This design was run with a modified .lib file in place of the original IHP SG13G2 PDK's. Gate delays, capacitances and power were changed (see the excerpt below), so these are not the results of the original IHP SG13G2. The PDK's .lef, .gds and wire RC files are unchanged.

File: src/rtl/mfcc_frame_packer.sv
// Packs a serial MFCC coefficient stream into double-buffered NUM_FEAT-wide frames.
// Optional feature: define PACKER_ERR_CNT_EN to add a saturating 8-bit err_count output.
module mfcc_frame_packer #(
    parameter int FEAT_W   = 16,
    parameter int NUM_FEAT = 40,
    parameter int CNT_W    = 16
) (
    input  logic                         clk,
    input  logic                         reset_n,
    input  logic                         s_valid,
    output logic                         s_ready,
    input  logic [FEAT_W-1:0]            s_data,
    input  logic                         s_last,
    output logic                         frame_valid,
    input  logic                         frame_ready,
    output logic [NUM_FEAT*FEAT_W-1:0]   frame_data,
    output logic                         frame_err,
`ifdef PACKER_ERR_CNT_EN
    output logic [7:0]                   err_count,
`endif
    output logic [CNT_W-1:0]             frame_count
);

    // Handshakes: a word moves on s_valid && s_ready, a frame on frame_valid && frame_ready;
    // the producer holds valid and its payload stable until the matching ready completes the transfer.

    localparam int IDX_W = (NUM_FEAT > 1) ? $clog2(NUM_FEAT) : 1;
    localparam logic [IDX_W-1:0] LAST_IDX = IDX_W'(NUM_FEAT - 1);

    typedef enum logic {
        FILL = 1'b0,
        DROP = 1'b1
    } state_t;

    state_t                        state, state_nxt;
    logic [IDX_W-1:0]              wr_idx, wr_idx_nxt;
    logic                          wr_bank, rd_bank;
    logic [1:0]                    full;
    logic [NUM_FEAT*FEAT_W-1:0]    bank_q [2];

    logic accept, take, write_en, set_full, err_nxt;
    logic [1:0] set_mask, clr_mask;

    assign s_ready     = reset_n && (state == DROP || !full[wr_bank]);
    assign frame_valid = reset_n && full[rd_bank];
    assign frame_data  = bank_q[rd_bank];
    assign accept      = s_valid && s_ready;
    assign take        = frame_valid && frame_ready;

    always_comb begin
        state_nxt  = state;
        wr_idx_nxt = wr_idx;
        write_en   = 1'b0;
        set_full   = 1'b0;
        err_nxt    = 1'b0;
        case (state)
            FILL: begin
                if (accept) begin
                    write_en = 1'b1;
                    if (s_last) begin
                        wr_idx_nxt = '0;
                        if (wr_idx == LAST_IDX) begin
                            set_full = 1'b1;
                        end else begin
                            err_nxt = 1'b1;
                        end
                    end else if (wr_idx == LAST_IDX) begin
                        // Too long: swallow the rest of this frame up to its s_last.
                        state_nxt  = DROP;
                        wr_idx_nxt = '0;
                    end else begin
                        wr_idx_nxt = wr_idx + 1'b1;
                    end
                end
            end
            DROP: begin
                if (accept && s_last) begin
                    err_nxt   = 1'b1;
                    state_nxt = FILL;
                end
            end
            default: state_nxt = FILL;
        endcase
    end

    // Set needs !full and clear needs full, so the two masks never hit the same bank.
    always_comb begin
        set_mask = 2'b00;
        clr_mask = 2'b00;
        if (set_full) set_mask[wr_bank] = 1'b1;
        if (take)     clr_mask[rd_bank] = 1'b1;
    end

    always_ff @(posedge clk) begin
        if (!reset_n) begin
            state       <= FILL;
            wr_idx      <= '0;
            wr_bank     <= 1'b0;
            rd_bank     <= 1'b0;
            full        <= 2'b00;
            frame_err   <= 1'b0;
            frame_count <= '0;
        end else begin
            state     <= state_nxt;
            wr_idx    <= wr_idx_nxt;
            frame_err <= err_nxt;
            full      <= (full | set_mask) & ~clr_mask;
            if (set_full) wr_bank <= ~wr_bank;
            if (take) begin
                rd_bank     <= ~rd_bank;
                frame_count <= frame_count + 1'b1;
            end
        end
    end

    // Bank storage has no reset; contents are only observable behind frame_valid.
    always_ff @(posedge clk) begin
        if (write_en) begin
            bank_q[wr_bank][wr_idx*FEAT_W +: FEAT_W] <= s_data;
        end
    end

`ifdef PACKER_ERR_CNT_EN
    always_ff @(posedge clk) begin
        if (!reset_n) begin
            err_count <= '0;
        end else if (frame_err && err_count != 8'hFF) begin
            err_count <= err_count + 1'b1;
        end
    end
`endif

endmodule
File: config.mk
export PLATFORM = ihp-sg13g2
export DESIGN_NAME = mfcc_frame_packer
export DESIGN_NICKNAME = d
export VERILOG_FILES = /design/src/rtl/mfcc_frame_packer.sv
export SDC_FILE = /design/constraint.sdc
export NUM_CORES = 1
export LEC_CHECK = 0
export CORE_MARGIN = 24
export CORE_UTILIZATION = 34
export DETAILED_ROUTE_END_ITERATION = 8
export DONT_BUFFER_PORTS = 1
export LIB_FILES = /design/modified/sg13g2_stdcell_typ_1p20V_25C.lib
export PLACE_DENSITY = 0.52
export SKIP_CTS_REPAIR_TIMING = 1
export SLEW_MARGIN = 0
export SYNTH_ARGS = -nofsm -noshare
export SYNTH_HDL_FRONTEND = slang
export SYNTH_SLANG_ARGS = --single-unit
File: constraint.sdc
create_clock -name clk -period 1.8 [get_ports clk]
set_input_delay 0.36 -clock clk [delete_from_list [all_inputs] [get_ports clk]]
set_output_delay 0.36 -clock clk [all_outputs]
set_load 0.05 [all_outputs]
File: ihp-sg13g2_excerpts/config.mk
# Excerpt of ihp-sg13g2/config.mk
# The design's config.mk overrides what is set with ?=.
export DONT_USE_CELLS += \
sg13g2_lgcp_1 \
sg13g2_sighold \
sg13g2_slgcp_1 \
sg13g2_dfrbp_2
export MIN_ROUTING_LAYER    ?= Metal2
export MAX_ROUTING_LAYER    ?= Metal5
File: ihp-sg13g2_excerpts/tech.lef
# Excerpt of ihp-sg13g2/lef/sg13g2_tech.lef
LAYER Metal2
  TYPE ROUTING ;
  DIRECTION VERTICAL ;
  PITCH 0.48 ;
  WIDTH 0.20 ;
END Metal2
LAYER Metal3
  TYPE ROUTING ;
  DIRECTION HORIZONTAL ;
  PITCH 0.42 ;
  WIDTH 0.20 ;
END Metal3
LAYER Metal4
  TYPE ROUTING ;
  DIRECTION VERTICAL ;
  PITCH 0.48 ;
  WIDTH 0.20 ;
END Metal4
LAYER Metal5
  TYPE ROUTING ;
  DIRECTION HORIZONTAL ;
  PITCH 0.42 ;
  WIDTH 0.20 ;
END Metal5
# Excerpt of ihp-sg13g2/lef/sg13g2_stdcell.lef
SITE CoreSite
  CLASS CORE ;
  SIZE 0.48 BY 3.78 ;
END CoreSite
File: ihp-sg13g2_excerpts/setRC.tcl
# Excerpt of ihp-sg13g2/setRC.tcl
# Resistance in kohm and capacitance in pF, per um of wire. Final timing uses extracted values instead.
set_layer_rc -layer Metal2 -resistance 2.53519E-03 -capacitance 1.69121E-04
set_layer_rc -layer Metal3 -resistance 1.54329E-03 -capacitance 1.82832E-04
set_layer_rc -layer Metal4 -resistance 6.31424E-04 -capacitance 1.66454E-04
set_layer_rc -layer Metal5 -resistance 6.84051E-04 -capacitance 8.57431E-05
set_wire_rc -signal -resistance 2.07259E-03 -capacitance 1.73072E-04
set_wire_rc -clock -resistance 2.48603E-03 -capacitance 1.44812E-04
File: ihp-sg13g2_excerpts/modified/cells.lib
/* modified .lib: these are not the original PDK's values */
/* An excerpt, not the whole library; the values are the modified ones that the flow read. It holds,
   for a selection of cell families, the type with the most total area after synthesis (run 1). It
   also covers part of the worst setup path after synthesis (run 1). Delay tables are given for some
   arcs of that path, cut to the rows and columns near its slews and loads. Where several tables fit
   an arc's edges, the slowest sets its delay; tables that set no delay on this path are left out.
   The other tables are samples, cut to their first index points. Other cells, attributes and tables
   are omitted. */
/* /design/modified/sg13g2_stdcell_typ_1p20V_25C.lib (modified) */
library (sg13g2_stdcell_typ_1p20V_25C) {
  delay_model : table_lookup;
  capacitive_load_unit (1,pf);
  leakage_power_unit : "1pW";
  time_unit : "1ns";
  voltage_unit : "1V";
  nom_voltage : 1.2;
  power_lut_template (POWER_7x7ds1) {
    variable_1 : input_transition_time;
    variable_2 : total_output_net_capacitance;
  }
  lu_table_template (TIMING_DELAY_7x7ds1) {
    variable_1 : input_net_transition;
    variable_2 : total_output_net_capacitance;
  }
  power_lut_template (passive_POWER_7x1ds1) {
    variable_1 : input_transition_time;
  }
  cell (sg13g2_a21oi_1) {
    area : 9.072;
    cell_leakage_power : 60.6728;
    pin (Y) {
      direction : "output";
      function : "!((A1*A2)+B1)";
      timing () {
        related_pin : "A1";
        timing_sense : negative_unate;
        timing_type : combinational;
        cell_rise (TIMING_DELAY_7x7ds1) {
          index_1 ("0.0186, 0.0966, 0.174");
          index_2 ("0.001, 0.0234");
          values ( \
            "0.0464411, 0.176916", \
            "0.0719213, 0.20905", \
            "0.0858692, 0.236067" \
          );
        }
      }
    }
    pin (A1) {
      direction : "input";
      capacitance : 0.00412907;
    }
    pin (A2) {
      direction : "input";
      capacitance : 0.0041778;
    }
    pin (B1) {
      direction : "input";
      capacitance : 0.00394326;
    }
  }
  cell (sg13g2_and2_1) {
    area : 9.072;
    cell_leakage_power : 75.6855;
    pin (X) {
      direction : "output";
      function : "(A*B)";
      timing () {
        related_pin : "A";
        timing_sense : positive_unate;
        timing_type : combinational;
        cell_rise (TIMING_DELAY_7x7ds1) {
          index_1 ("0.0186, 0.0966, 0.174");
          index_2 ("0.001, 0.0234");
          values ( \
            "0.0769051, 0.156695", \
            "0.114245, 0.195164", \
            "0.138749, 0.220626" \
          );
        }
      }
    }
    pin (A) {
      direction : "input";
      capacitance : 0.00368671;
    }
    pin (B) {
      direction : "input";
      capacitance : 0.00367737;
    }
  }
  cell (sg13g2_buf_2) {
    area : 9.072;
    pin (X) {
      direction : "output";
      function : "A";
      timing () {
        related_pin : "A";
        timing_sense : positive_unate;
        timing_type : combinational;
        cell_fall (TIMING_DELAY_7x7ds1) {
          index_1 ("0.0186, 0.0966");
          index_2 ("0.001, 0.0468");
          values ( \
            "0.0647106, 0.129922", \
            "0.103168, 0.169758" \
          );
        }
      }
    }
    pin (A) {
      direction : "input";
      capacitance : 0.00309073;
    }
  }
  cell (sg13g2_buf_4) {
    area : 14.5152;
    cell_leakage_power : 205.786;
    pin (X) {
      direction : "output";
      function : "A";
      timing () {
        related_pin : "A";
        timing_sense : positive_unate;
        timing_type : combinational;
        cell_rise (TIMING_DELAY_7x7ds1) {
          index_1 ("0.0186, 0.0966");
          index_2 ("0.001, 0.0936");
          values ( \
            "0.0751145, 0.15526", \
            "0.119316, 0.200715" \
          );
        }
      }
    }
    pin (A) {
      direction : "input";
      capacitance : 0.00436854;
    }
  }
  cell (sg13g2_buf_8) {
    area : 23.5872;
    pin (X) {
      direction : "output";
      function : "A";
      timing () {
        related_pin : "A";
        timing_sense : positive_unate;
        timing_type : combinational;
        cell_rise (TIMING_DELAY_7x7ds1) {
          index_1 ("0.0186, 0.0966, 0.174");
          index_2 ("0.001, 0.1872");
          values ( \
            "0.0592226, 0.136434", \
            "0.0992992, 0.177757", \
            "0.125373, 0.205911" \
          );
        }
      }
    }
    pin (A) {
      direction : "input";
      capacitance : 0.0101076;
    }
  }
  cell (sg13g2_dfrbpq_1) {
    area : 48.9888;
    cell_leakage_power : 280.784;
    pin (Q) {
      direction : "output";
      function : "IQ";
      timing () {
        related_pin : "CLK";
        timing_sense : non_unate;
        timing_type : rising_edge;
        cell_rise (TIMING_DELAY_7x7ds1) {
          index_1 ("0.0186, 0.0966, 0.174");
          index_2 ("0.001, 0.0234");
          values ( \
            "0.148496, 0.210478", \
            "0.184189, 0.246717", \
            "0.208574, 0.270987" \
          );
        }
      }
    }
    pin (CLK) {
      direction : "input";
      capacitance : 0.00293586;
      internal_power () {
        rise_power (passive_POWER_7x1ds1) {
          index_1 ("0.0186, 0.0966, 0.174");
          values ( \
            "0.0146922, 0.0141785, 0.0142136" \
          );
        }
      }
    }
    pin (D) {
      direction : "input";
      capacitance : 0.0015048;
    }
    pin (RESET_B) {
      direction : "input";
      capacitance : 0.00539186;
    }
    ff (IQ,IQN) {
      clear : "RESET_B'";
      clocked_on : "CLK";
      next_state : "D";
    }
  }
  cell (sg13g2_inv_1) {
    area : 5.4432;
    cell_leakage_power : 73.0837;
    pin (Y) {
      direction : "output";
      function : "!(A)";
      timing () {
        related_pin : "A";
        timing_sense : negative_unate;
        timing_type : combinational;
        cell_rise (TIMING_DELAY_7x7ds1) {
          index_1 ("0.0186, 0.0966");
          index_2 ("0.001, 0.0234");
          values ( \
            "0.0152179, 0.0628237", \
            "0.0294767, 0.0942605" \
          );
        }
      }
    }
    pin (A) {
      direction : "input";
      capacitance : 0.00395708;
    }
  }
  cell (sg13g2_mux2_1) {
    area : 18.144;
    cell_leakage_power : 155.194;
    pin (X) {
      direction : "output";
      function : "(!S*A0)+(S*A1)";
      timing () {
        related_pin : "S";
        timing_sense : negative_unate;
        timing_type : combinational;
        when : "(A0 * !A1)";
        cell_fall (TIMING_DELAY_7x7ds1) {
          index_1 ("0.0186, 0.0966");
          index_2 ("0.001, 0.0234");
          values ( \
            "0.142765, 0.210825", \
            "0.177152, 0.245137" \
          );
        }
      }
      internal_power () {
        related_pin : "S";
        rise_power (POWER_7x7ds1) {
          index_1 ("0.0186, 0.0966, 0.174");
          index_2 ("0.001, 0.0234");
          values ( \
            "0.0112552, 0.0117271", \
            "0.0111419, 0.0115899", \
            "0.0111032, 0.0114635" \
          );
        }
      }
    }
    pin (A0) {
      direction : "input";
      capacitance : 0.0040318;
    }
    pin (A1) {
      direction : "input";
      capacitance : 0.00418268;
    }
    pin (S) {
      direction : "input";
      capacitance : 0.00732295;
    }
  }
  cell (sg13g2_nand2_1) {
    area : 7.2576;
    cell_leakage_power : 56.0595;
    pin (Y) {
      direction : "output";
      function : "!(A*B)";
    }
    pin (A) {
      direction : "input";
      capacitance : 0.00323224;
    }
    pin (B) {
      direction : "input";
      capacitance : 0.00333549;
    }
  }
  cell (sg13g2_nand3b_1) {
    area : 12.7008;
    pin (Y) {
      direction : "output";
      function : "!(!A_N*B*C)";
      timing () {
        related_pin : "B";
        timing_sense : negative_unate;
        timing_type : combinational;
        cell_fall (TIMING_DELAY_7x7ds1) {
          index_1 ("0.0186, 0.0966, 0.174");
          index_2 ("0.001, 0.0234, 0.039");
          values ( \
            "0.0489214, 0.167405, 0.248598", \
            "0.0704943, 0.196567, 0.278162", \
            "0.0852738, 0.223625, 0.306725" \
          );
        }
      }
    }
    pin (A_N) {
      direction : "input";
      capacitance : 0.00248927;
    }
    pin (B) {
      direction : "input";
      capacitance : 0.00332986;
    }
    pin (C) {
      direction : "input";
      capacitance : 0.00334862;
    }
  }
  cell (sg13g2_nor2_1) {
    area : 7.2576;
    cell_leakage_power : 75.4604;
    pin (Y) {
      direction : "output";
      function : "!(A+B)";
    }
    pin (A) {
      direction : "input";
      capacitance : 0.00364882;
    }
    pin (B) {
      direction : "input";
      capacitance : 0.00350287;
    }
  }
  cell (sg13g2_nor2b_1) {
    area : 9.072;
    pin (Y) {
      direction : "output";
      function : "!(A+!B_N)";
      timing () {
        related_pin : "B_N";
        timing_sense : positive_unate;
        timing_type : combinational;
        cell_rise (TIMING_DELAY_7x7ds1) {
          index_1 ("0.0186, 0.0966");
          index_2 ("0.001, 0.0234");
          values ( \
            "0.0546369, 0.154431", \
            "0.080126, 0.180109" \
          );
        }
      }
    }
    pin (A) {
      direction : "input";
      capacitance : 0.00350818;
    }
    pin (B_N) {
      direction : "input";
      capacitance : 0.00271912;
    }
  }
  cell (sg13g2_o21ai_1) {
    area : 9.072;
    cell_leakage_power : 97.5128;
    pin (Y) {
      direction : "output";
      function : "!((A1+A2)*B1)";
      timing () {
        related_pin : "A1";
        timing_sense : negative_unate;
        timing_type : combinational;
        cell_rise (TIMING_DELAY_7x7ds1) {
          index_1 ("0.0186, 0.0966, 0.174");
          index_2 ("0.001, 0.0234");
          values ( \
            "0.0528048, 0.176665", \
            "0.0753252, 0.202265", \
            "0.0899684, 0.224174" \
          );
        }
      }
      internal_power () {
        related_pin : "B1";
        rise_power (POWER_7x7ds1) {
          index_1 ("0.0186, 0.0966");
          index_2 ("0.001, 0.0234");
          values ( \
            "0.00229577, 0.00299195", \
            "0.00208786, 0.002672" \
          );
        }
      }
    }
    pin (A1) {
      direction : "input";
      capacitance : 0.00387728;
    }
    pin (A2) {
      direction : "input";
      capacitance : 0.00384169;
    }
    pin (B1) {
      direction : "input";
      capacitance : 0.00369107;
    }
  }
  cell (sg13g2_or2_1) {
    area : 9.072;
    cell_leakage_power : 81.5754;
    pin (X) {
      direction : "output";
      function : "(A+B)";
      timing () {
        related_pin : "A";
        timing_sense : positive_unate;
        timing_type : combinational;
        cell_rise (TIMING_DELAY_7x7ds1) {
          index_1 ("0.0186, 0.0966, 0.174");
          index_2 ("0.001, 0.0234, 0.039");
          values ( \
            "0.0484754, 0.105213, 0.142566", \
            "0.0804361, 0.137624, 0.175022", \
            "0.101047, 0.158983, 0.196346" \
          );
        }
      }
    }
    pin (A) {
      direction : "input";
      capacitance : 0.00269094;
    }
    pin (B) {
      direction : "input";
      capacitance : 0.00250386;
    }
  }
  cell (sg13g2_tiehi) {
    area : 7.2576;
    cell_leakage_power : 47.0335;
    pin (L_HI) {
      direction : "output";
      function : "1";
    }
  }
  cell (sg13g2_xor2_1) {
    area : 14.5152;
    cell_leakage_power : 171.88;
    pin (X) {
      direction : "output";
      function : "(A^B)";
      timing () {
        related_pin : "A";
        timing_sense : non_unate;
        timing_type : combinational;
        cell_rise (TIMING_DELAY_7x7ds1) {
          index_1 ("0.0186, 0.0966, 0.174");
          index_2 ("0.001, 0.0234, 0.039");
          values ( \
            "0.0692969, 0.224987, 0.331619", \
            "0.103061, 0.264045, 0.371024", \
            "0.123723, 0.296923, 0.404798" \
          );
        }
      }
    }
    pin (A) {
      direction : "input";
      capacitance : 0.00810083;
    }
    pin (B) {
      direction : "input";
      capacitance : 0.00724121;
    }
  }
}
# results with the modified .lib
======== Use of the excerpt's cells after synthesis (run 1) ========
instances and area
  cell              number  total area (um2)
  dfrbpq_1          1309    64126.3
  mux2_1            996     18071.4
  o21ai_1           939     8518.6
  nand2_1           1076    7809.2
  buf_4             220     3193.3
  buf_2             186     1687.4
  buf_8             61      1438.8
  nor2_1            149     1081.4
  and2_1            36      326.6
  xor2_1            11      159.7
  nor2b_1           10      90.7
  inv_1             12      65.3
  a21oi_1           5       45.4
  or2_1             3       27.2
  nand3b_1          2       25.4
  tiehi             1       7.3
  other types (21)  319     4300.1
  total             5335    110974.1

======== Worst setup path after synthesis (run 1), arc by arc ========
OpenSTA, ideal clock, no wires.
start of the path
  path kind ............................... input port to flip-flop
  input arrival ........................... 0.3600 ns
arc by arc
  cell      arc       transitions   input transition (ns)  fanout  load capacitance (pF)  cell delay (ns)
  buf_8     A to X    rise to rise  0.0000                 9       0.0324                 0.0626
  nand3b_1  B to Y    rise to fall  0.0304                 1       0.0030                 0.0631
  buf_2     A to X    fall to fall  0.0471                 6       0.0292                 0.1191
  nor3_2    C to Y    fall to rise  0.0604                 5       0.0248                 0.1278
  buf_8     A to X    rise to rise  0.1455                 10      0.0343                 0.1300
  nor2b_1   B_N to Y  rise to rise  0.0382                 1       0.0046                 0.0769
  buf_4     A to X    rise to rise  0.0496                 7       0.0546                 0.1394
  buf_8     A to X    rise to rise  0.0749                 10      0.0739                 0.1188
  mux2_1    S to X    rise to fall  0.0546                 1       0.0015                 0.1602
end of the path
  arrival ................................. 1.3579 ns
  data required time ...................... 1.6827 ns
  path slack .............................. 0.3248 ns

# results with the modified .lib
==> results by group, run 1 <==
Placed design
  – Placer Congestion: 0.550
  – Port buffer count: 0
  – Post-placement setup slack: -141 ps
  – Total placed cells including tap cells: about 7.5k
  – Placed cell areas: 136000 um^2
  – Post-detail-place hpwl: 231 mm

Logic synthesis
  – Fraction of the mapped netlist area in compound gates: 7.79%
  – Area contributors post-synth: sg13g2_dfrbpq_1 58%, sg13g2_mux2_1 16%, sg13g2_o21ai_1 7.7%, sg13g2_nand2_1 7.0%, sg13g2_buf_4 2.9%
  – Cell Area, Synth: around 110000 um^2
  – FF+latch count, synth: 1309
  – Cells after Synth: 5335
  – Synthesized area divided by synthesized cell count: 20.8 um^2
  – Post-synthesis simple-gate area fraction: 10.4%
  – Main combinational cell family by area after synthesis: multiplexers
  – XOR/XNOR share of the synthesized area: less than 1%
  – Prevailing post-synth register cell: sg13g2_dfrbpq_1
  – Library cell occupying the most area in the post-synthesis netlist: sg13g2_dfrbpq_1
  – Warning count from the yosys run: 1
  – Number of unique standard cell types used by synthesis: 37
  – Share of the yosys chip area belonging to registers: between 50% and 60%
  – Fraction of synthesized cell area taken by the top area cell type: 57.8%
  – Share of cell area taken by muxes after synthesis: 16.3%

Layout
  – Multi-input gate area in the final layout: 38800 um^2
  – Layout Utilization: 45.5%
  – Most common cell after layout, fill and taps aside: sg13g2_tiehi
  – Area Overhead vs Synth: 32.9%
  – Number of nets in the final layout: 7797
  – Final cell count without fillers: 7803
  – Flip-flop and latch area: 64100 um^2
  – Most frequent cells in the layout: 1309 x sg13g2_tiehi, 1308 x sg13g2_dfrbpq_1, 1076 x sg13g2_nand2_1
  – Share of final-layout standard cells stronger than drive strength 1: a little under a fifth
  – Final standard cell area without fillers: 147000 um^2
  – Count of filler cells inserted in the layout: 18.4k

Floorplan
  – Area inside the core boundary: approximately 320000 um^2
  – Die area: 384000 um^2
  – Initial Util: 34.3%
  – Die height: 619 um
  – Total number of placement rows: 150
  – Die width: 619 um
  – Number of tap cells inserted: 0
  – Count of pins on the block boundary: 680

Timing
  – Maximum clock skew at final layout: 20.4 ps
  – RSZ-0062 raised after global routing: true
  – Fin. max-slew vios: 0
  – Endpoints failing hold: 0
  – Maximum frequency from static timing analysis: 501 MHz
  – Actual slew at the worst max-slew pin: between 700 and 800 ps
  – Post-Route Setup TNS: -52630 ps
  – Part of the cycle the worst path needs: 111%
  – Headroom to the max-slew limit: 69.8%
  – Final-layout worst hold slack: 41.0 ps
  – Pins over their fanout limit: 5
  – Setup ws final: -195 ps
  – Final Setup Violations: 577
  – Tmin final: 1990 ps

Status
  – Violations in the final reports: fanout limit, setup timing
  – Result of the run: finished, violations left

Clock network
  – CTS clk-pin slew, worst paths: 30 ps
  – Buffers from clock root to sink, at most: 4
  – Buffer type at the clock tree root: sg13g2_buf_16
  – CTS Sinks: around 1.3k
  – Worst-skew pair later-pin latency: 510 ps
  – CTS tree: built
  – Total clock buffers created by CTS: between 200 and 250
  – Maximum level of the CTS H-tree: 5

Min path
  – Class of the worst hold path: in2reg

Detailed routing
  – Post-DR wirelength/cell: 37.8 um
  – Total detailed-routing wirelength: around 300 mm
  – Vias per cell: roughly 5.6
  – 1st-pass router iterations: 5
  – Metal4 wire length: 5.76 mm
  – Post-DRT Antenna Nets: 0
  – Vias post-DR: 43.6k
  – Total DRC errors in the routed layout: 0
  – Iter 0 DRT Violations: 2159
  – Detailed-routing wirelength on Metal2: 147 mm
  – Length of routed Metal3 wiring: 142 mm

Power
  – Power after layout: 95.7 mW
  – Reg power frac: a little under three fifths
  – Power density over the cells: 649 nW/um^2
  – Internal portion of total power: 84.7 mW
  – Worst IR drop on VDD: 0.0261 V
  – Switching Share: 11.4%
  – Cell leakage power: between 9000 and 10000 nW
  – Part of the power in combinational logic: around 1.7%
  – Clk network pwr share: 43.3%
  – Net Switching: roughly 11 mW

Setup path
  – Worst Path Class, Setup: reg2out
  – Crit path arrival time: 1630 ps
  – Req. time, crit path: 1440 ps
  – Worst Setup Start Kind: flop
  – Category of the worst setup path capture point: output pin
  – Maximum fanout along the worst path: 8

Global route
  – Global Route Usage Sum: 9.49%
  – Via count of the first global-routing pass: between 40k and 50k
  – Initial antenna violation count: 16
  – First-pass GRT wire length: 404 mm
  – Total global routing overflow: 0
  – Maximum number of pins on one net before global-route repair: 20

Flow run
  – Max capacitance violation total: 0
[logic make-up after synthesis]
logic type | Yosys count
buffers and inverters | 582
XOR/XNOR | 19
flip-flops | 1309
other | 1
AND/OR/NAND/NOR | 1478
AO/OA/AOI/OAI | 950
multiplexers | 996
[path summary, 6_finish.rpt]
| kind | cells after the start | start | end | slack, ps |
|---|---|---|---|---|
| worst max-delay path | 6 | flop | frame_data[565] | -190 |
| worst min register to register | 2 | bank_q[0][319] | bank_q[0][319] | 260 |
| worst min-delay path | 1 | s_data[0] | bank_q[0][256] | 40 |
| worst max register to register | 9 | wr_idx[0] | bank_q[0][479] | -80 |
[layer usage]
| layer | GRT usage, % | share of wire [%] | vias up |
|---|---|---|---|
| Metal2 | 21.4 | 50 | 20200 |
| Metal4 | 0.118 | 2.0 | 85 |
| Metal3 | 16.8 | 48 | 636 |
| Metal1 | - | - | 22700 |
| Metal5 | 0 | 0.22 | - |
[flip-flops by register name, summed over array words and instances, names as in the netlist, named ones only]
| name | count |
|---|---|
| bank_q | 1280 |
| frame_count | 16 |
| wr_idx | 6 |
| full | 2 |
| frame_err | 1 |
| rd_bank | 1 |
| state | 1 |
| wr_bank | 1 |
[synthesized netlist by cell type (all sizes together) (3+ instances only)]
| cell type | n |
|---|---|
| nor4 | 9 |
| nand2 | 1132 |
| and2 | 36 |
| a21oi | 7 |
| nor2 | 153 |
| mux2 | 996 |
| xnor2 | 8 |
| xor2 | 11 |
| buf | 569 |
| or2 | 3 |
| dfrbpq | 1309 |
| nand2b | 9 |
| nand4 | 57 |
| and3 | 4 |
| nand3 | 34 |
| nor3 | 20 |
| inv | 13 |
| and4 | 7 |
| o21ai | 939 |
| nor2b | 10 |
[power groups by stage]
| stage | Combinational, mW | Clock (mW) | Sequential, mW |
|---|---|---|---|
| finish | 1.65 | 41.4 | 52.6 |
| global route | 1.79 | 42.7 | 52.6 |
| CTS | 1.50 | 41.6 | 52.6 |
| detailed placement | 1.50 | 0 | 53.1 |
| global placement | 1.50 | 0 | 53.1 |
| floorplan | 0.932 | 0 | 53.1 |
[final cells by class]
type / count / area share [%]
Multi-Input combinational cell: 3443 / 26.3
Timing Repair Buffer: 1487 / 16.9
Antenna cell: 24 / 0.0886
Sequential cell: 1309 / 43.5
Inverter: 13 / 0.0492
Tie cell: 1309 / 6.44
Clock buffer: 218 / 6.69
[critical path, stage by stage (launching register included)]
cell and delay [ps]:
sg13g2_dfrbpq_2 230, sg13g2_buf_8 140, sg13g2_buf_16 110, sg13g2_buf_4 150, sg13g2_buf_4 150, sg13g2_mux2_1 210, sg13g2_buf_8 120
Power figures use the tool's default switching activity.
==> run 2: changes to the inputs <==
- SKIP_LAST_GASP: not set -> 1
# results with the modified .lib
==> run 2 against run 1 <==
Compared with the run above:
- the run still ends with fanout limit, setup timing unresolved
- sequential cell count unchanged
- non-clock buffer count unchanged
- setup slack better by 1.8 ps
- register-to-register slack about the same
- critical path depth down 1
- power about the same
- utilization down 0.052 points
- design area down 0.11%
- clock-buffer cell count unchanged
- critical path type unchanged
- largest cell class unchanged
- largest power group unchanged
==> results by group, run 2 (synthesized netlist as in run 1, its figures left out) <==
Detailed routing
  – Metal4 wire length: 5.94 mm (+3.1%)
  – Total DRC errors in the routed layout: 0 (unchanged)
  – Post-DRT Antenna Nets: 0 (unchanged)
  – Vias post-DR: 43.8k (+0.36%)
  – Iter 0 DRT Violations: 2134 (-1.2%)
  – Vias per cell: 5.59 (+0.11%)
  – Post-DR wirelength/cell: 37.8 um (-0.22%)
  – Length of routed Metal3 wiring: 142 mm (about the same)
  – Detailed-routing wirelength on Metal2: 147 mm (-0.11%)
  – 1st-pass router iterations: 5 (unchanged)
  – Total detailed-routing wirelength: 295 mm (about the same)

Global route
  – Total global routing overflow: 0 (unchanged)
  – First-pass GRT wire length: 404 mm (unchanged)
  – Global Route Usage Sum: 9.49% (unchanged)
  – Maximum number of pins on one net before global-route repair: 20 (unchanged)
  – Initial antenna violation count: 16 (unchanged)
  – Via count of the first global-routing pass: 45.6k (unchanged)

Setup path
  – Worst Path Class, Setup: reg2out
  – Maximum fanout along the worst path: 7 (-1)
  – Category of the worst setup path capture point: output pin
  – Req. time, crit path: 1440 ps (about the same)
  – Crit path arrival time: 1630 ps (about the same)
  – Max stage delay on crit path: 300 ps (+70 ps)
  – Most common cell type on the critical path: sg13g2_buf_8
  – Worst Setup Start Kind: flop
  – Critical Path, Cell by Cell: buf_8 > buf_8 > buf_2 > mux2_1 > buf_8
  – CP max stage cell: sg13g2_mux2_1

Placed design
  – Post-placement setup slack: -141 ps (unchanged)
  – Placer Congestion: 0.550 (unchanged)
  – Post-detail-place hpwl: 231 mm (unchanged)
  – Placed cell areas: 136000 um^2 (unchanged)
  – Port buffer count: 0 (unchanged)

Clock network
  – CTS tree: built
  – Maximum level of the CTS H-tree: 5 (unchanged)
  – CTS Sinks: 1309 (unchanged)
  – CTS clk-pin slew, worst paths: 30 ps (about the same)
  – Worst-skew pair later-pin latency: 500 ps (about the same)
  – Buffer type at the clock tree root: sg13g2_buf_16
  – Total clock buffers created by CTS: 213 (unchanged)
  – Buffers from clock root to sink, at most: 4 (unchanged)

Timing
  – Headroom to the max-slew limit: 70.5% (+0.67 points)
  – Endpoints failing hold: 0 (unchanged)
  – Maximum clock skew at final layout: 20.1 ps (-0.319 ps)
  – RSZ-0062 raised after global routing: true
  – Setup ws final: -193 ps (+1.84 ps)
  – Post-Route Setup TNS: -57830 ps (-5200 ps)
  – Maximum frequency from static timing analysis: 502 MHz (about the same)
  – Part of the cycle the worst path needs: 111% (about the same)
  – Actual slew at the worst max-slew pin: 741 ps (-16.9 ps)
  – Pins over their fanout limit: 5 (unchanged)
  – Tmin final: 1990 ps (-1.84 ps)
  – Fin. max-slew vios: 0 (unchanged)
  – Final Setup Violations: 589 (+2.1%)

Power
  – Reg power frac: 55.0% (about the same)
  – Switching Share: 11.4% (about the same)
  – Clk network pwr share: 43.3% (about the same)
  – Worst IR drop on VDD: 0.0261 V (about the same)
  – Cell leakage power: 9550 nW (about the same)
  – Power density over the cells: 650 nW/um^2 (+0.10%)
  – Net Switching: 10.9 mW (-0.10%)
  – Internal portion of total power: 84.7 mW (about the same)
  – Part of the power in combinational logic: 1.7% (about the same)

Flow run
  – Max capacitance violation total: 0 (unchanged)

Status
  – Violations in the final reports: fanout limit, setup timing
  – Result of the run: finished, violations left

Floorplan
  – Count of pins on the block boundary: 680 (unchanged)
  – Area inside the core boundary: 324000 um^2 (unchanged)
  – Initial Util: 34.3% (unchanged)
  – Die width: 619 um (unchanged)
  – Die area: 384000 um^2 (unchanged)
  – Total number of placement rows: 150 (unchanged)
  – Number of tap cells inserted: 0 (unchanged)
  – Die height: 619 um (unchanged)

Layout
  – Leading registers by flop count: bank_q x1280, frame_count x16, wr_idx x6
  – Top reg by flops: bank_q
  – Share of final-layout standard cells stronger than drive strength 1: 17.9% (-0.77 points)
  – Most frequent cells in the layout: 1309 x sg13g2_tiehi, 1308 x sg13g2_dfrbpq_1, 1076 x sg13g2_nand2_1
  – Most common cell after layout, fill and taps aside: sg13g2_tiehi
  – Final standard cell area without fillers: 147000 um^2 (-0.11%)
  – Max FFs per register: 1280 (unchanged)
  – Number of nets in the final layout: 7797 (unchanged)
  – Area Overhead vs Synth: 32.7%
  – Count of filler cells inserted in the layout: 18.4k (+0.12%)

Min path
  – Class of the worst hold path: in2reg
run 2: cell types whose count changed in the layout (fill, tap and decap cells not counted):
| cell | delta |
|---|---|
| sg13g2_buf_2 | -2 |
| sg13g2_buf_8 | -8 |
| sg13g2_mux2_1 | +52 |
| sg13g2_buf_16 | -2 |
| sg13g2_buf_1 | +8 |
| sg13g2_buf_4 | +4 |
| sg13g2_antennanp | +20 |
| sg13g2_mux2_2 | -52 |
run 2: worst max-delay path, delay by kind of cell, from the launching register on:
family / cells / cell delay [ps]
buf+inv: 4 / 590
mux: 1 / 300
flops: 1 / 230
run 2: layer usage:
metal / part of all wire [%] / global-route usage (%) / vias to the layer above
Metal2: 50 / 21.4 / 20300
Metal5: 0.25 / 0 / -
Metal1: - / - / 22700
Metal3: 48 / 16.8 / 663
Metal4: 2.0 / 0.118 / 88
run 2: worst paths after layout:
kind	startpoint	end	slack [ps]	cells after the start
worst max-delay path	flop	frame_data[112]	-190	5
worst min-delay path	s_data[0]	bank_q[0][256]	50	1
worst max register to register	wr_idx[0]	bank_q[0][479]	-90	9
worst min register to register	bank_q[0][319]	bank_q[0][319]	260	2
run 2: area by class of cell:
cell class / count / area, um^2 / area share, %
diodes: 44 / 240 / 0.163
clock buffers: 218 / 9870 / 6.70
inverters: 13 / 72.6 / 0.0493
multi-input cells: 3443 / 38700 / 26.3
flip-flops and latches: 1309 / 64100 / 43.5
tie cells: 1309 / 9500 / 6.45
repair buffers: 1487 / 24700 / 16.8
run 2: through the flow:
stage | hold WS [ps] | utilization (%) | power [mW] | std cells
after floorplan | 243 | - | 54.0 | 6643
after global placement | 252 | 42.0 | 54.6 | 7536
after detailed placement | 257 | 42.0 | 54.6 | 7536
after CTS | -161 | 45.1 | 95.8 | 7754
after global routing | -2.51 | 45.4 | 97.1 | 7803
final | 45.7 | 45.5 | 95.7 | 7823
run 2: power groups by stage:
stage	Combinational, mW	Sequential [mW]	Clock, mW
2_1_floorplan	0.932	53.1	0
3_3_place_gp	1.50	53.1	0
3_5_place_dp	1.50	53.1	0
4_1_cts	1.50	52.6	41.6
5_1_grt	1.79	52.6	42.7
6_report	1.65	52.6	41.4
==> run 3: changes to the inputs <==
- ABC_AREA: not set -> 1
- CORE_MARGIN: 24 -> not set
- CTS_BUF_LIST: not set -> sg13g2_buf_2
# results with the modified .lib
==> run 3 against run 2 <==
Compared with the run above:
- the run still ends with fanout limit, setup timing unresolved
- synthesized area fell by 1.3%
- sequential share of layout area is 0.80 points higher
- design area fell by 1.8%
- non-clock buffer count is 137 higher
- setup slack worse by 500 ps
- clock power down 56%
- die area is 5.3% lower
- sequential power is 1% lower
- sequential cell count unchanged
- clock-buffer cell count rose by 306
==> results by group, run 3 <==
Setup path
  – Max stage delay on crit path: 240 ps (-60 ps)
  – Crit path arrival time: 2130 ps (+500 ps)
  – Dominant delay contributor by cell family on the critical path: buffers and inverters
  – Req. time, crit path: 1440 ps (about the same)
  – Worst Path Class, Setup: reg2out
  – Bufs and invs on worst path: 5 (+1)
  – Critical Path, Cell by Cell: buf_16 > buf_8 > buf_8 > buf_2 > mux2_1 > buf_8
  – Maximum fanout along the worst path: 8 (+1)
  – Category of the worst setup path capture point: output pin
  – Worst Setup Start Kind: flop
  – Most common cell type on the critical path: sg13g2_buf_8
  – CP max stage cell: sg13g2_dfrbpq_2

Status
  – Violations in the final reports: fanout limit, setup timing
  – Result of the run: finished, violations left

Floorplan
  – Count of pins on the block boundary: 680 (unchanged)
  – Initial Util: 34.3% (+0.044 points)
  – Die height: 603 um (-2.7%)
  – Die area: 363000 um^2 (-5.3%)
  – Number of tap cells inserted: 0 (unchanged)
  – Total number of placement rows: 149 (-0.67%)
  – Area inside the core boundary: 319000 um^2 (-1.4%)
  – Die width: 603 um (-2.7%)

Timing
  – Maximum clock skew at final layout: 83.4 ps (+63.4 ps)
  – Pins over their fanout limit: 1 (-4)
  – Actual slew at the worst max-slew pin: 529 ps (-212 ps)
  – Fin. max-slew vios: 0 (unchanged)
  – Endpoints failing hold: 0 (unchanged)
  – Part of the cycle the worst path needs: 138% (+28 points)
  – Tmin final: 2490 ps (+499 ps)
  – Maximum frequency from static timing analysis: 401 MHz (-20%)
  – Final Setup Violations: 892 (+51%)
  – Setup ws final: -692 ps (-499 ps)
  – Headroom to the max-slew limit: 78.9% (+8.4 points)
  – RSZ-0062 raised after global routing: true

Layout
  – Area Overhead vs Synth: 32.0%
  – Max FFs per register: 1280 (unchanged)
  – Multi-input gate area in the final layout: 37700 um^2 (-2.6%)
  – Most common cell after layout, fill and taps aside: sg13g2_tiehi
  – Top reg by flops: bank_q
  – Final cell count without fillers: 8733 (+12%)
  – Leading registers by flop count: bank_q x1280, frame_count x16, wr_idx x6
  – Most frequent cells in the layout: 1309 x sg13g2_tiehi, 1308 x sg13g2_dfrbpq_1, 1253 x sg13g2_nand2_1
  – Number of nets in the final layout: 8596 (+10%)
  – Share of final-layout standard cells stronger than drive strength 1: 21.7% (+3.8 points)
  – Flip-flop and latch area: 64100 um^2 (unchanged)
  – Layout Utilization: 45.3% (-0.17 points)
  – Count of filler cells inserted in the layout: 18.8k (+2.1%)

Detailed routing
  – Post-DRT Antenna Nets: 0 (unchanged)
  – Total detailed-routing wirelength: 292 mm (-1.3%)
  – Post-DR wirelength/cell: 33.4 um (-12%)
  – Total DRC errors in the routed layout: 0 (unchanged)
  – Length of routed Metal3 wiring: 134 mm (-5.4%)
  – Vias per cell: 5.47 (-2.3%)
  – Iter 0 DRT Violations: 2798 (+31%)
  – Vias post-DR: 47.7k (+9.1%)
  – Detailed-routing wirelength on Metal2: 151 mm (+3.2%)
  – 1st-pass router iterations: 5 (unchanged)
  – Metal4 wire length: 5.73 mm (-3.6%)

Global route
  – Via count of the first global-routing pass: 49.6k (+8.8%)
  – Global Route Usage Sum: 10.0% (+0.54 points)
  – Maximum number of pins on one net before global-route repair: 17 (-15%)
  – Initial antenna violation count: 5 (-11)
  – Total global routing overflow: 0 (unchanged)
  – First-pass GRT wire length: 409 mm (+1.3%)

Logic synthesis
  – FF+latch count, synth: 1309 (unchanged)
  – Prevailing post-synth register cell: sg13g2_dfrbpq_1
  – Warning count from the yosys run: 1 (unchanged)
  – Cells after Synth: 5815 (+9.0%)
  – Share of the yosys chip area belonging to registers: 58.5% (+0.76 points)
  – Fraction of synthesized cell area taken by the top area cell type: 58.5% (+0.76 points)
  – Count leader, synth: sg13g2_dfrbpq_1
  – Library cell occupying the most area in the post-synthesis netlist: sg13g2_dfrbpq_1
  – Cell Area, Synth: 110000 um^2 (-1.3%)
  – Number of unique standard cell types used by synthesis: 24 (-35%)
  – Synthesized area divided by synthesized cell count: 18.8 um^2 (-9.4%)
  – Area contributors post-synth: sg13g2_dfrbpq_1 59%, sg13g2_mux2_1 11%, sg13g2_o21ai_1 10%, sg13g2_nand2_1 8.3%, sg13g2_buf_4 2.0%
  – Commonest cells in the synthesized netlist: 1309 x sg13g2_dfrbpq_1, 1254 x sg13g2_nand2_1, 1207 x sg13g2_o21ai_1

Placed design
  – Total placed cells including tap cells: 8134 (+7.9%)
  – Post-detail-place hpwl: 230 mm (-0.31%)
  – Placer Congestion: 0.532 (-3.4%)
  – Port buffer count: 0 (unchanged)

Clock network
  – Buffers from clock root to sink, at most: 4 (unchanged)
  – Maximum level of the CTS H-tree: 6 (+1)
  – Total clock buffers created by CTS: 377 (+77%)
  – CTS clk-pin slew, worst paths: 60 ps (+30 ps)
  – CTS Sinks: 1309 (unchanged)
  – Worst-skew pair later-pin latency: 1040 ps (+540 ps)
  – Buffer type at the clock tree root: sg13g2_buf_2
  – CTS tree: built

Flow run
  – Max capacitance violation total: 0 (unchanged)

Power
  – Power density over the cells: 511 nW/um^2 (-21%)
  – Cell leakage power: 9270 nW (-2.9%)
  – Worst IR drop on VDD: 0.0110 V (-58%)

Min path
  – Class of the worst hold path: reg2reg
## run 3: path summary, 6_finish.rpt
check | startpoint | end | slack, ps | cells after the start
worst max-delay path | flop | frame_data[110] | -690 | 6
worst min-delay path | bank_q[1][204] | bank_q[1][204] | 280 | 2
worst max register to register | wr_idx[0] | bank_q[1][595] | -280 | 10
worst min register to register | bank_q[1][204] | bank_q[1][204] | 280 | 2
## run 3: cell families after synthesis
kind of cell,after synthesis,share of synthesized area [%]
compound gates,1297,10.8
flops,1309,58.5
buf+inv,759,7.29
other cells,1,0.00663
simple gates,1809,12.8
xor+xnor,1,0.0133
mux,639,10.6
## run 3: stage by stage
| stage | setup TNS (ps) | instance area [um^2] | hold slack [ps] | total power, mW | setup WS [ps] |
|---|---|---|---|---|---|
| global placement | -4280 | 136000 | 257 | 56.4 | -192 |
| CTS | -640400 | 141000 | -727 | 73.8 | -1390 |
| floorplan | 0 | 119000 | 248 | 54.5 | 63.6 |
| global route | -777640 | 145000 | 41.1 | 75.6 | -1110 |
| detailed placement | -7500 | 136000 | 261 | 56.4 | -191 |
| finish | -388820 | 145000 | 275 | 74.0 | -692 |
## run 3: area by class of cell
| type | count | area share, % |
|---|---|---|
| diodes | 1 | 0.00376 |
| clock buffers | 524 | 3.29 |
| clock inverters | 12 | 0.0602 |
| inverters | 208 | 0.822 |
| multi-input cells | 3746 | 26.1 |
| flip-flops and latches | 1309 | 44.3 |
| tie cells | 1309 | 6.57 |
| repair buffers | 1624 | 18.8 |
## run 3: power breakdown
group          internal [mW]  switching (mW)
registers               51.9          0.0754
logic                   1.66            2.02
clock network           10.2            8.18
## run 3: per-layer routing
metal | vias to the layer above | track usage [%] | share of wire (%)
Metal1 | 24900 | - | -
Metal2 | 22200 | 23.4 | 52
Metal3 | 689 | 17.1 | 46
Metal4 | 10 | 0.111 | 2.0
Metal5 | - | 0.0223 | 0.082
## run 3: tightest hold or removal path, cell delays in order, from the launching register on
cell and delay, ps:
sg13g2_dfrbpq_1 180, sg13g2_nand2_1 40, sg13g2_o21ai_1 30
